[src/rtl/dsm_pkg.sv]
// dsm_pkg: shared constants and the output-width derivation for the DEM decimator
package dsm_pkg;
  localparam int DEM_ELEMS = 16;
  localparam int LEVEL_OFFSET = 8;
  localparam int CIC_ORDER = 3;
  localparam int OSR_DEF = 32;
  localparam int WARMUP_EVENTS = 3;
  function automatic int cic_ow(input int osr);
    return 5 + CIC_ORDER * $clog2(osr);
  endfunction
  localparam int OW_DEF = cic_ow(OSR_DEF);
endpackage

[src/rtl/cic3_chan.sv]
// cic3_chan: one channel of popcount level extraction plus 3rd-order CIC integrators and combs
module cic3_chan
  import dsm_pkg::*;
#(
  parameter int OW = OW_DEF
) (
  input  logic                 mclk512,
  input  logic                 reset_n,
  input  logic                 clr,
  input  logic                 strobe,
  input  logic                 dec_evt,
  input  logic                 emit,
  input  logic [DEM_ELEMS-1:0] dem_in,
  output logic [OW-1:0]        pcm
);
  localparam int PW = $clog2(DEM_ELEMS + 1);
  logic [PW-1:0] ones;
  logic [OW-1:0] x, i1, i2, i3, i1_n, i2_n, i3_n, c_in, d1, d2, d3, y1, y2, y3;
  // count selected unit elements
  always_comb begin
    ones = '0;
    for (int k = 0; k < DEM_ELEMS; k++) ones = ones + PW'(dem_in[k]);
  end
  assign x    = OW'(ones) - OW'(LEVEL_OFFSET);
  assign i1_n = i1 + x;
  assign i2_n = i2 + i1_n;
  assign i3_n = i3 + i2_n;
  assign y1   = c_in - d1;
  assign y2   = y1 - d2;
  assign y3   = y2 - d3;
  // integrators advance per strobe; comb delays shift only on decimation events so the
  // comb itself can be evaluated the cycle after the event from the latched sample
  always_ff @(posedge mclk512 or negedge reset_n)
    if (!reset_n) begin
      i1 <= '0; i2 <= '0; i3 <= '0;
      c_in <= '0; d1 <= '0; d2 <= '0; d3 <= '0;
      pcm <= '0;
    end else if (clr) begin
      i1 <= '0; i2 <= '0; i3 <= '0;
      c_in <= '0; d1 <= '0; d2 <= '0; d3 <= '0;
      pcm <= '0;
    end else begin
      if (strobe) begin
        i1 <= i1_n;
        i2 <= i2_n;
        i3 <= i3_n;
      end
      if (dec_evt) begin
        c_in <= i3_n;
        d1 <= c_in;
        d2 <= y1;
        d3 <= y2;
      end
      if (emit) pcm <= y3;
    end
endmodule

[src/rtl/dsm_dem_decimator.sv]
// dsm_dem_decimator: stereo DEM-vector to PCM decimator with shared decimation and warm-up control
module dsm_dem_decimator
  import dsm_pkg::*;
#(
  parameter int OSR = OSR_DEF,
  parameter int OW  = cic_ow(OSR)
) (
  input  logic                 mclk512,
  input  logic                 reset_n,
  input  logic [1:0]           dem_count,
  input  logic [DEM_ELEMS-1:0] dem_in_l,
  input  logic [DEM_ELEMS-1:0] dem_in_r,
  input  logic                 dec_clr,
  output logic [OW-1:0]        pcm_l,
  output logic [OW-1:0]        pcm_r,
  output logic                 pcm_valid
);
  localparam int CW = $clog2(OSR);
  logic          strobe, dec_evt, warm_done, pend;
  logic [CW-1:0] dec_cnt;
  logic [1:0]    warm;
  assign strobe    = dem_count == 2'b00;
  assign dec_evt   = strobe && dec_cnt == CW'(OSR - 1);
  assign warm_done = warm == 2'(WARMUP_EVENTS);
  // decimation counter, warm-up gate and the two-stage event-to-valid pipeline
  always_ff @(posedge mclk512 or negedge reset_n)
    if (!reset_n) begin
      dec_cnt <= '0; warm <= '0; pend <= 1'b0; pcm_valid <= 1'b0;
    end else if (dec_clr) begin
      dec_cnt <= '0; warm <= '0; pend <= 1'b0; pcm_valid <= 1'b0;
    end else begin
      if (strobe) dec_cnt <= dec_cnt + CW'(1);
      if (dec_evt && !warm_done) warm <= warm + 2'd1;
      pend <= dec_evt && warm_done;
      pcm_valid <= pend;
    end
  cic3_chan #(.OW(OW)) u_l (
    .mclk512(mclk512), .reset_n(reset_n), .clr(dec_clr), .strobe(strobe),
    .dec_evt(dec_evt), .emit(pend), .dem_in(dem_in_l), .pcm(pcm_l)
  );
  cic3_chan #(.OW(OW)) u_r (
    .mclk512(mclk512), .reset_n(reset_n), .clr(dec_clr), .strobe(strobe),
    .dec_evt(dec_evt), .emit(pend), .dem_in(dem_in_r), .pcm(pcm_r)
  );
endmodule

[config.mk]
export PLATFORM = asap7
export DESIGN_NAME = dsm_dem_decimator
export DESIGN_NICKNAME = d
export VERILOG_FILES = /design/src/rtl/dsm_pkg.sv /design/src/rtl/cic3_chan.sv /design/src/rtl/dsm_dem_decimator.sv
export SDC_FILE = /design/constraint.sdc
export NUM_CORES = 1
export LEC_CHECK = 0
export BUFFER_PORTS_ARGS = -buffer_cell BUFx2_ASAP7_75t_R
export CAP_MARGIN = 5
export CORE_MARGIN = 2
export CORE_UTILIZATION = 60
export CORNER = BC
export CTS_CLUSTER_SIZE = 12
export DETAILED_ROUTE_END_ITERATION = 10
export GPL_TIMING_DRIVEN = 0
export PLACE_DENSITY = 0.88
export SYNTH_ARGS = -nofsm -noshare
export SYNTH_HDL_FRONTEND = slang
export SYNTH_SLANG_ARGS = --single-unit
export TNS_END_PERCENT = 10
[constraint.sdc]
# times in ps, capacitances in fF
create_clock -name mclk512 -period 1789 [get_ports mclk512]
set_clock_uncertainty 20 [all_clocks]
set_input_delay 178.9 -clock mclk512 [delete_from_list [all_inputs] [get_ports mclk512]]
set_output_delay 178.9 -clock mclk512 [all_outputs]
set_load 2 [all_outputs]
# Word-level counts from Yosys, hierarchy flattened
# Index checks and enable logic that the tools add are counted.
# Widths: inputs -> output; s select.
dict set report word_totals {
  word_cells 115
  regBits 329
  mem_count 0
  mem_bits_rw 0
  rom_bits 0
  latch_bits 0
  output_inout_bits 41
}
dict set report op_classes {
  n_reduce_logical 9
  eq_ne 2
  n_mux 38
  n_lt_le_gt_ge 0
  n_bitwise 0
  n_div 0
  add_sub_neg 46
  shifts 0
  multipliers 0
}
# op count
set op_table {}
lappend op_table {{$mux 20} 32}
lappend op_table {{$add 5x1->5} 28}
lappend op_table {{$add 20x20->20} 6}
lappend op_table {{$sub 20x20->20} 6}
lappend op_table {{$sub 5x4->6 const B} 2}
lappend op_table {{$mux 5} 2}
lappend op_table {{$reduce_bool 2->1} 4}
lappend op_table {{$add 5x1->5 const B} 1}
lappend op_table {{$eq 5x5->1 const B} 1}
lappend op_table {{$add 1x1->2} 2}
lappend op_table {{$mux 2} 2}
lappend op_table {{$logic_and 1x1->1} 3}
lappend op_table {{$add 2x1->2 const B} 1}
lappend op_table {{$eq 2x2->1 const B} 1}
lappend op_table {{$logic_not 2->1} 1}
lappend op_table {{$mux 1} 2}
lappend op_table {{$logic_not 1->1} 1}

# Longest topological paths before layout
# Gate-level depths: netlist of run 1.
dict set report depth {
  word_depth 21
  depth_mapped 36
}

# By module
# A second synthesis of run 1 with hierarchy kept.
dict set report hier_totals {
  cells_unflattened 2839
  area_unflattened_um2 397.888
}
# module cells_each area_each_um2 n_inst
set by_module_without_submodules {}
lappend by_module_without_submodules {{cic3_chan at u_r} 1416 197.238 1}
lappend by_module_without_submodules {{cic3_chan at u_l} 1385 194.497 1}
lappend by_module_without_submodules {dsm_dem_decimator 38 6.153 1}

# Least setup slack after synthesis of run 1
# OpenSTA, ideal clock, no wires.
dict set report synth_path {
  path_type {input-to-reg}
  from {input dem_in_r[1]}
  to {register u_r.c_in[19]}
  path_slack_ps 675.9
  required_time_ps 1754.2
  t_arrival_ps 1078.3
  cell_stages 34
  setup_ps 14.8
  cell_sequence {XNOR2x2 FAx1 INVx1 FAx1 INVx1 FAx1 INVx1 FAx1 FAx1 FAx1 FAx1 INVx1 FAx1 NOR2x1 AND3x1 AO32x1 NOR3x1 AO32x1 XNOR2x2 AO32x1 OA211x2 OA21x2 AO211x2 OA211x2 AND3x1 OR5x1 MAJx2 MAJx2 FAx1 OA21x2 AO22x1 OR3x1 XNOR2x1 OA211x2}
}
dict set report synth_via {
  elab_chain_len 21
}
# element line
set synth_rtl {}
lappend synth_rtl {{start: declaration} dsm_dem_decimator.sv:12} ;# input logic [DEM_ELEMS-1:0] dem_in_r,
lappend synth_rtl {{$add 1x1->2} cic3_chan.sv:22} ;# for (int k = 0; k < DEM_ELEMS; k++) ones = ones + PW'(dem_in[k]);
lappend synth_rtl {{$add 5x1->5 (14 in series)} cic3_chan.sv:22}
lappend synth_rtl {{$sub 5x4->6} cic3_chan.sv:24} ;# assign x = OW'(ones) - OW'(LEVEL_OFFSET);
lappend synth_rtl {{$add 20x20->20} cic3_chan.sv:25} ;# assign i1_n = i1 + x;
lappend synth_rtl {{$add 20x20->20} cic3_chan.sv:26} ;# assign i2_n = i2 + i1_n;
lappend synth_rtl {{$add 20x20->20} cic3_chan.sv:27} ;# assign i3_n = i3 + i2_n;
lappend synth_rtl {{$mux 20} cic3_chan.sv:48} ;# if (dec_evt) begin
lappend synth_rtl {{$mux 20} cic3_chan.sv:38} ;# end else if (clr) begin
lappend synth_rtl {{end signal: assignment} cic3_chan.sv:49} ;# c_in <= i3_n;
lappend synth_rtl {{end: declaration} cic3_chan.sv:18} ;# logic [OW-1:0] x, i1, i2, i3, i1_n, i2_n, i3_n, c_in, d1, d2, d3, y1, y2, y3;
# No other way between the ends. The select of a mux whose other input is x is not followed.
# A chain may end at the register's enable or synchronous reset.

# Worst setup path in the final report of run 1
dict set report layout_path {
  from {input dem_in_l[0]}
  to {register u_l.c_in[19]}
}
dict set report layout_via {
  elab_chain_len 21
}
# element line
set layout_rtl {}
lappend layout_rtl {{start: declaration} dsm_dem_decimator.sv:11} ;# input logic [DEM_ELEMS-1:0] dem_in_l,
lappend layout_rtl {{$add 1x1->2} cic3_chan.sv:22}
lappend layout_rtl {{$add 5x1->5 (14 in series)} cic3_chan.sv:22}
lappend layout_rtl {{$sub 5x4->6} cic3_chan.sv:24}
lappend layout_rtl {{$add 20x20->20} cic3_chan.sv:25}
lappend layout_rtl {{$add 20x20->20} cic3_chan.sv:26}
lappend layout_rtl {{$add 20x20->20} cic3_chan.sv:27}
lappend layout_rtl {{$mux 20} cic3_chan.sv:48}
lappend layout_rtl {{$mux 20} cic3_chan.sv:38}
lappend layout_rtl {{end signal: assignment} cic3_chan.sv:49}
lappend layout_rtl {{end: declaration} cic3_chan.sv:18}
# No other way between the ends. The select of a mux whose other input is x is not followed.

==> results.tsv, run 1 <==
metric	value	unit
count of final max-slew check failures	0	
Min Clock Period, post-route	1140	ps
CTS Buf Count	31	
hold_ws	20.6	ps
Max IR drop VDD	2700	uV
Worst Setup Start Kind	primary input	
# port buffers	76	
Critical Path Most Common Cell	FAx1	
Clock Latency Late Sink	80	ps
RSZ-0062 raised after global routing	no	
Hold EP	u_r.d2[18]	
Worst R2R Setup Slack	996	ps
H-tree depth	1	
routed vias	27400	
hold path cells	1	
PnR Total Power	2.35	mW
CP arrival	1178	ps
Post-synth ARST share	100	%
Layout Nets	3306	
GP Congestion	0.593	
HP Class	flop to flop	
Final Hold Vio Count	0	
cts repair resizes	0	
Core Box Area	637	um2
CTS sink cnt	329	
LEAKAGE	259	nW
total global routing overflow	0	
CTS root buf	BUFx8	
Mapped Cells	2753	
FP Rows	93	
Synth Area per Inst	0.141	um2
Die Wd	29.4	um
Worst-Margin Slew	217	ps
Total Routing Usage GR	10.8	%
CP max FO	4	
P&R area growth vs syn	9.73	%
fin util	66.9	%
hold bufs inserted after CTS	0	
TNS Setup	0	ps
num ports	78	
slew margin rel.	32.3	%
Residual DRC	0	
fillers	2837	
detailed placement HPWL	6150	um
share of cells above drive strength 1	41.1	%
postcts setup bufs	0	
Starting Density	61.0	%
vias per inst	8.00	
Max Cap Viol	0	
max incr delay on CP	86	ps
ys flop type	DFFASRHQNx1	
delay-heaviest family, CP	adder cells	
number of warnings issued by yosys	1	
distinct cell type count after synthesis	49	
slowest CP cell	FAx1	
Reg2Reg Launch Point	u_l.c_in[0]	
clk slew on worst S/H paths	10	ps
Worst Path Required	1826	ps
Fmax achieved	877	MHz
Seq/Total Area, Yosys	32.1	%
Die ar.	867	um2
critical hold path startpoint	u_r.d2[18]	
DR iter-0 viols	936	
Critical R2R Capture	u_l.pcm[19]	
Yosys reg bits	329	
pwr/cell area	5500	nW/um2
WL final	8040	um
Pre-antenna DRT Iters	6	
Clock Tree Buf Depth	3	
largest net degree at the start of global routing	91	
period utilization	63.7	%
crit path capture type	flop	
worst path buffer plus inverter count	7	
number of global-route vias before repair	24600	
Setup CP Type	primary input to flop	
Final Setup Violations	0	
FF-to-FF path depth	28	
global-route wire length before repair	12600	um
antenna cell count	0	
Die Y	29.4	um
CTS tree	built	
status	completed	
drt wl/cell	2.35	um
Post-Syn Area	388	um2
ANT nets after route	0	
-- layout by cell type, fill, tap and decap left out, types with 32 or more instances in the layout --
cell / n
XNOR2x2: 290
AO21x1: 87
AND3x1: 52
NAND2x1: 289
DFFASRHQNx1: 329
OR2x2: 46
OA21x2: 65
NOR2x1: 50
BUFx2: 218
OR3x1: 93
MAJx2: 194
TIEHIx1: 329
INVx1: 315
OAI22x1: 32
OA211x2: 255
AND2x2: 98
OAI21x1: 48
FAx1: 76
XOR2x2: 42
AND4x1: 34
-- cell usage after synthesis (48+ instances only) --
master	n	area, um2
AND3x1	52	4.55
FAx1	76	15.5
INVx1	315	13.8
MAJx2	194	25.5
OA21x2	65	6.63
OR3x1	93	8.14
NOR2x1	50	4.37
OAI21x1	48	5.60
DFFASRHQNx1	329	125
XNOR2x2	290	46.5
AND2x2	98	8.57
BUFx2	143	10.4
AO21x1	87	7.61
OA211x2	255	29.7
NAND2x1	289	25.3
-- where the power goes --
part           total [mW]  switching (mW)  leakage (nW)  internal, mW
clock network       0.266           0.111          9.94         0.155
registers           0.246          0.0333          33.5         0.212
logic                1.83           0.945           215         0.889
-- worst max-delay path by stage --
stage | from | endpoint | slack [ps] | cells after the start
2_1_floorplan | dem_in_r[1] | u_r.c_in[19] | 676 | 34
3_3_place_gp | dem_in_r[0] | u_r.i3[19] | 598 | 35
3_5_place_dp | dem_in_r[0] | u_r.c_in[19] | 580 | 35
4_1_cts | dem_in_r[0] | u_r.i3[19] | 655 | 35
5_1_grt | dem_in_l[0] | u_l.c_in[19] | 623 | 32
6_report | dem_in_l[0] | u_l.c_in[19] | 649 | 32
-- cells by family (layout without fill, tap and decap cells) --
logic type | Yosys count | in the layout | synth area share, %
fa+ha+maj | 270 | 270 | 10.5
flops | 329 | 329 | 32.1
buf+inv | 468 | 580 | 6.49
compound gates | 622 | 622 | 19.7
other cells | 1 | 329 | 0.0113
simple gates | 720 | 720 | 16.9
xor+xnor | 343 | 343 | 14.2
-- per-layer routing --
metal,up-vias,GRT usage [%],wire length (um)
M1,9753,-,-
M6,0,0,2
M7,-,0,0
M3,2138,23.9,4260
M2,15400,24.9,2600
M5,6,1.44,148
M4,118,1.84,1030
-- layout make-up --
cell class / count / area [um2] / share of cell area [%]
Buffer: 152 / 11.4 / 2.67
Clock buffer: 31 / 9.51 / 2.23
Clock inverter: 2 / 0.539 / 0.127
Inverter: 316 / 13.8 / 3.25
Multi-Input combinational cell: 1955 / 239 / 56.0
Sequential cell: 329 / 125 / 29.3
Tap cell: 233 / 6.79 / 1.59
Tie cell: 329 / 14.4 / 3.38
Timing Repair Buffer: 79 / 6.60 / 1.55
-- sequential cells by signal (all words and copies together) (netlist names) --
| signal | flops |
|---|---|
| pend | 1 |
| u_r.d1 | 20 |
| u_l.d3 | 20 |
| u_l.i2 | 20 |
| u_l.c_in | 20 |
| pcm_valid | 1 |
| u_l.d1 | 20 |
| dec_cnt | 5 |
| u_r.i3 | 20 |
| u_r.d2 | 20 |
| u_l.i1 | 20 |
| u_l.d2 | 20 |
| u_r.i1 | 20 |
| u_r.pcm | 20 |
| warm | 2 |
| u_r.d3 | 20 |
| u_r.c_in | 20 |
| u_l.i3 | 20 |
| u_l.pcm | 20 |
| u_r.i2 | 20 |
-- metrics by stage --
step           setup slack (ps)  instances  area, um2
5_1_grt                     623       3426        426
3_5_place_dp                580       3393        416
2_1_floorplan               676       3081        403
4_1_cts                     655       3426        426
6_report                    649       3426        426
3_3_place_gp                598       3390        415
Power figures use the tool's default switching activity.
==> run 2: changes to the inputs <==
==> constraint.sdc (replaced) <==
# times in ps, capacitances in fF
create_clock -name mclk512 -period 1065 [get_ports mclk512]
set_clock_uncertainty 20 [all_clocks]
set_input_delay 106.5 -clock mclk512 [delete_from_list [all_inputs] [get_ports mclk512]]
set_output_delay 106.5 -clock mclk512 [all_outputs]
set_load 2 [all_outputs]
==> results.tsv, run 2 (synthesized netlist as in run 1, its figures left out) <==
metric	value	unit
FP Rows	93	
Clock Tree Buf Depth	3	
cts repair resizes	0	
Worst-Margin Slew	230	ps
Starting Density	61.0	%
CTS tree	built	
# port buffers	76	
total placed cells including tap cells	3393	
Final Setup Violations	0	
CTS Buf Count	31	
clk slew on worst S/H paths	10	ps
CTS sink cnt	329	
WL final	8030	um
crit path capture type	flop	
Die Y	29.4	um
LEAKAGE	259	nW
CP max FO	5	
pwr/cell area	9240	nW/um2
Max IR drop VDD	4520	uV
HP Class	primary input to async pin	
status	completed	
count of final max-slew check failures	0	
GP Congestion	0.593	
CTS root buf	BUFx8	
Core Box Area	637	um2
fillers	2837	
Fmax achieved	943	MHz
Non-Filler Instances	3427	
TNS Setup	0	ps
period utilization	99.6	%
slowest CP cell	FAx1	
Worst Path Required	1102	ps
largest net degree at the start of global routing	91	
global-route wire length before repair	12600	um
Setup CP Type	primary input to flop	
detailed placement HPWL	6150	um
total global routing overflow	0	
Die Wd	29.4	um
num ports	78	
hold bufs inserted after CTS	0	
Residual DRC	0	
Min Clock Period, post-route	1061	ps
most frequent cells in the layout	DFFASRHQNx1 (329), TIEHIx1 (329), INVx1 (315)	
max incr delay on CP	84	ps
P&R area growth vs syn	9.75	%
Final Hold Vio Count	0	
Worst Setup Start Kind	primary input	
Max Cap Viol	0	
Total Routing Usage GR	10.8	%
number of global-route vias before repair	24600	
Clock Latency Late Sink	79	ps
Layout Nets	3307	
RSZ-0062 raised after global routing	yes	
antenna cell count	0	
slew margin rel.	28.1	%
DR iter-0 viols	851	
Critical Path Most Common Cell	FAx1	
drt wl/cell	2.34	um
ANT nets after route	0	
Pre-antenna DRT Iters	4	
vias per inst	7.96	
share of cells above drive strength 1	41.1	%
H-tree depth	1	
routed vias	27300	
CP arrival	1098	ps
Die ar.	867	um2
[run 2: path summary, 6_finish.rpt]
kind,slack (ps),to,startpoint,cells past startpoint
setup / recovery,4,u_r.i3[19],dem_in_r[0],35
hold / removal,10,u_l.pcm[6],reset_n,1
setup reg to reg,273,u_l.pcm[19],u_l.c_in[0],28
hold reg to reg,20,u_l.d2[18],u_l.d2[18],1
max in group asynchronous,803,u_r.i1[14],reset_n,4
min in group mclk512,20,u_l.d2[18],u_l.d2[18],1
[run 2: repair_timing]
action	in CTS	in global routing
setup buffers	0	1
hold endpoints to repair	0	0
setup endpoints to repair	0	8
[run 2: report_power, final]
group          leakage, nW  internal [mW]  switching, mW
Combinational          215           1.50           1.58
Sequential            33.5          0.357         0.0558
Clock                 9.94          0.260          0.186
[run 2: through the flow]
step	setup WS, ps	cell area [um2]	hold WS, ps	power (mW)	utilization [%]
final	4.11	426	10.5	3.94	66.9
after global routing	-26.7	426	7.35	4.06	66.9
after CTS	3.31	426	9.25	3.91	66.9
after detailed placement	-71.7	416	19.0	3.46	65.3
after global placement	-53.4	415	18.4	3.41	65.1
after floorplan	24.3	403	17.3	3.19	-
[run 2: cell type report]
type	count	area (um2)	share of cell area (%)
Inverter	316	13.8	3.25
Multi-Input combinational cell	1955	239	55.9
Clock inverter	2	0.539	0.127
Clock buffer	31	9.51	2.23
Tap cell	233	6.79	1.59
Sequential cell	329	125	29.3
Timing Repair Buffer	80	6.69	1.57
Buffer	152	11.4	2.67
Tie cell	329	14.4	3.38
[run 2: critical path: cells and delay by family]
family	cells	cell delay, ps
xor gates and xnor gates	3	72
adders and majority gates	11	461
AOI/OAI and AO/OA	10	249
and+or+nand+nor	6	127
buffers and inverters	5	75
[run 2: layer usage]
layer | share of wire [%] | up-vias | track usage, % | wire length (um)
M5 | 1.8 | 4 | 1.44 | 147
M4 | 13 | 124 | 1.84 | 1030
M6 | 0.062 | 0 | 0 | 5
M2 | 32 | 15300 | 24.9 | 2600
M3 | 53 | 2138 | 23.9 | 4250
M1 | - | 9754 | - | -
M7 | 0 | - | 0 | 0
==> run 3: changes to the inputs <==
--- a/config.mk
+++ b/config.mk
@@ -14,6 +14,7 @@
 export DETAILED_ROUTE_END_ITERATION = 10
 export GPL_TIMING_DRIVEN = 0
 export PLACE_DENSITY = 0.88
+export SETUP_SLACK_MARGIN = 10.0
 export SYNTH_ARGS = -nofsm -noshare
 export SYNTH_HDL_FRONTEND = slang
 export SYNTH_SLANG_ARGS = --single-unit
==> results.tsv, run 3 (synthesized netlist as in run 1, its figures left out) <==
metric	value	unit
status	completed	
slew margin rel.	23.7	%
number of global-route vias before repair	24600	
fin util	66.9	%
P&R area growth vs syn	9.82	%
pwr/cell area	9260	nW/um2
Starting Density	61.0	%
Final Setup Violations	0	
Clock Latency Late Sink	80	ps
Min Clock Period, post-route	1023	ps
PnR Total Power	3.95	mW
WL final	8030	um
CP max FO	4	
CTS root buf	BUFx8	
largest net degree at the start of global routing	91	
routed vias	27300	
Worst-Margin Slew	244	ps
Total Routing Usage GR	10.8	%
CTS tree	built	
Worst Setup Start Kind	primary input	
drt wl/cell	2.34	um
M3 Wirelength	4250	um
Residual DRC	0	
GP Congestion	0.593	
Die Wd	29.4	um
global-route wire length before repair	12600	um
Worst Path Required	1102	ps
period utilization	96.1	%
antenna cell count	0	
HP Class	primary input to async pin	
Critical Path Most Common Cell	FAx1	
slowest CP cell	FAx1	
# port buffers	76	
Die ar.	867	um2
Max Cap Viol	0	
Final Hold Vio Count	0	
Max IR drop VDD	4530	uV
H-tree depth	1	
Die Y	29.4	um
wire length on M4	1030	um
count of final max-slew check failures	0	
Layout Nets	3310	
vias per inst	7.95	
Setup CP Type	primary input to flop	
LEAKAGE	259	nW
CTS sink cnt	329	
share of cells above drive strength 1	41.1	%
hold bufs inserted after CTS	0	
worst path buffer plus inverter count	8	
crit path capture type	flop	
Fmax achieved	977	MHz
fillers	2834	
most frequent cells in the layout	DFFASRHQNx1 (329), TIEHIx1 (329), INVx1 (315)	
Core Box Area	637	um2
max incr delay on CP	81	ps
clk slew on worst S/H paths	10	ps
TNS Setup	0	ps
WL M2	2590	um
detailed placement HPWL	6150	um
ANT nets after route	0	
FF-to-FF path depth	28	
CTS Buf Count	31	
Clock Tree Buf Depth	3	
num ports	78	
Levels on crit path	33	
CP arrival	1060	ps
Pre-antenna DRT Iters	4	
total global routing overflow	0	
RSZ-0062 raised after global routing	no	
delay-heaviest family, CP	adder cells	
DR iter-0 viols	867	
cts repair resizes	0	
FP Rows	93	
-- run 3: changes by cell type in the layout (fill, tap and decap cells not counted) --
cell   before  now
BUFx3       7   10
-- run 3: path summary, 6_finish.rpt --
check                       startpoint           end  slack, ps
max in group asynchronous      reset_n    u_r.i1[14]        800
max reg2reg                u_l.c_in[0]   u_l.pcm[19]        274
min in group mclk512        u_l.d2[18]    u_l.d2[18]         20
min                            reset_n    u_l.pcm[6]         11
max                        dem_in_l[0]  u_l.c_in[19]         42
min reg2reg                 u_l.d2[18]    u_l.d2[18]         20
-- run 3: per-stage QoR --
| stage | worst slack (ps) | instance area, um2 | instances | hold slack [ps] |
|---|---|---|---|---|
| detailed placement | -71.7 | 416 | 3393 | 19.0 |
| global route | 12.3 | 427 | 3430 | 7.35 |
| floorplan | 24.3 | 403 | 3081 | 17.3 |
| finish | 41.6 | 427 | 3430 | 10.6 |
| global placement | -53.4 | 415 | 3390 | 18.4 |
| CTS | 9.61 | 426 | 3427 | 9.25 |
-- run 3: worst register-to-register path, delay by kind of cell (launching register included) --
kind,cells,stage delay (ps)
adder cells (fa/ha/maj),20,565
buffers and inverters,4,62
XOR/XNOR,1,21
AND/OR/NAND/NOR,2,35
AO/OA/AOI/OAI,1,13
flip-flops,1,55
-- run 3: layer usage --
| metal | vias to the layer above | GRT usage (%) | part of all wire (%) |
|---|---|---|---|
| M1 | 9762 | - | - |
| M2 | 15300 | 25.0 | 32 |
| M3 | 2115 | 23.9 | 53 |
| M4 | 119 | 1.84 | 13 |
| M5 | 4 | 1.44 | 1.9 |
| M6 | 0 | 0 | 0.012 |
| M7 | - | 0 | 0 |
-- run 3: timing repair --
action	in CTS	in global routing
setup buffers	1	3
pin swaps	1	2
endpoints found under the setup margin	3	6
-- run 3: report_power, final --
group          internal (mW)  switching (mW)
Clock                  0.260           0.185
Combinational           1.50            1.59
Sequential             0.357          0.0557
Total                   2.12            1.83
-- run 3: area by class of cell --
class | instances | area (um2) | share of cell area (%)
Inverter | 316 | 13.8 | 3.24
Tap cell | 233 | 6.79 | 1.59
Sequential cell | 329 | 125 | 29.2
Timing Repair Buffer | 83 | 6.95 | 1.63
Tie cell | 329 | 14.4 | 3.37
Multi-Input combinational cell | 1955 | 239 | 55.9
Clock buffer | 31 | 9.51 | 2.23
Clock inverter | 2 | 0.539 | 0.126
Buffer | 152 | 11.4 | 2.67
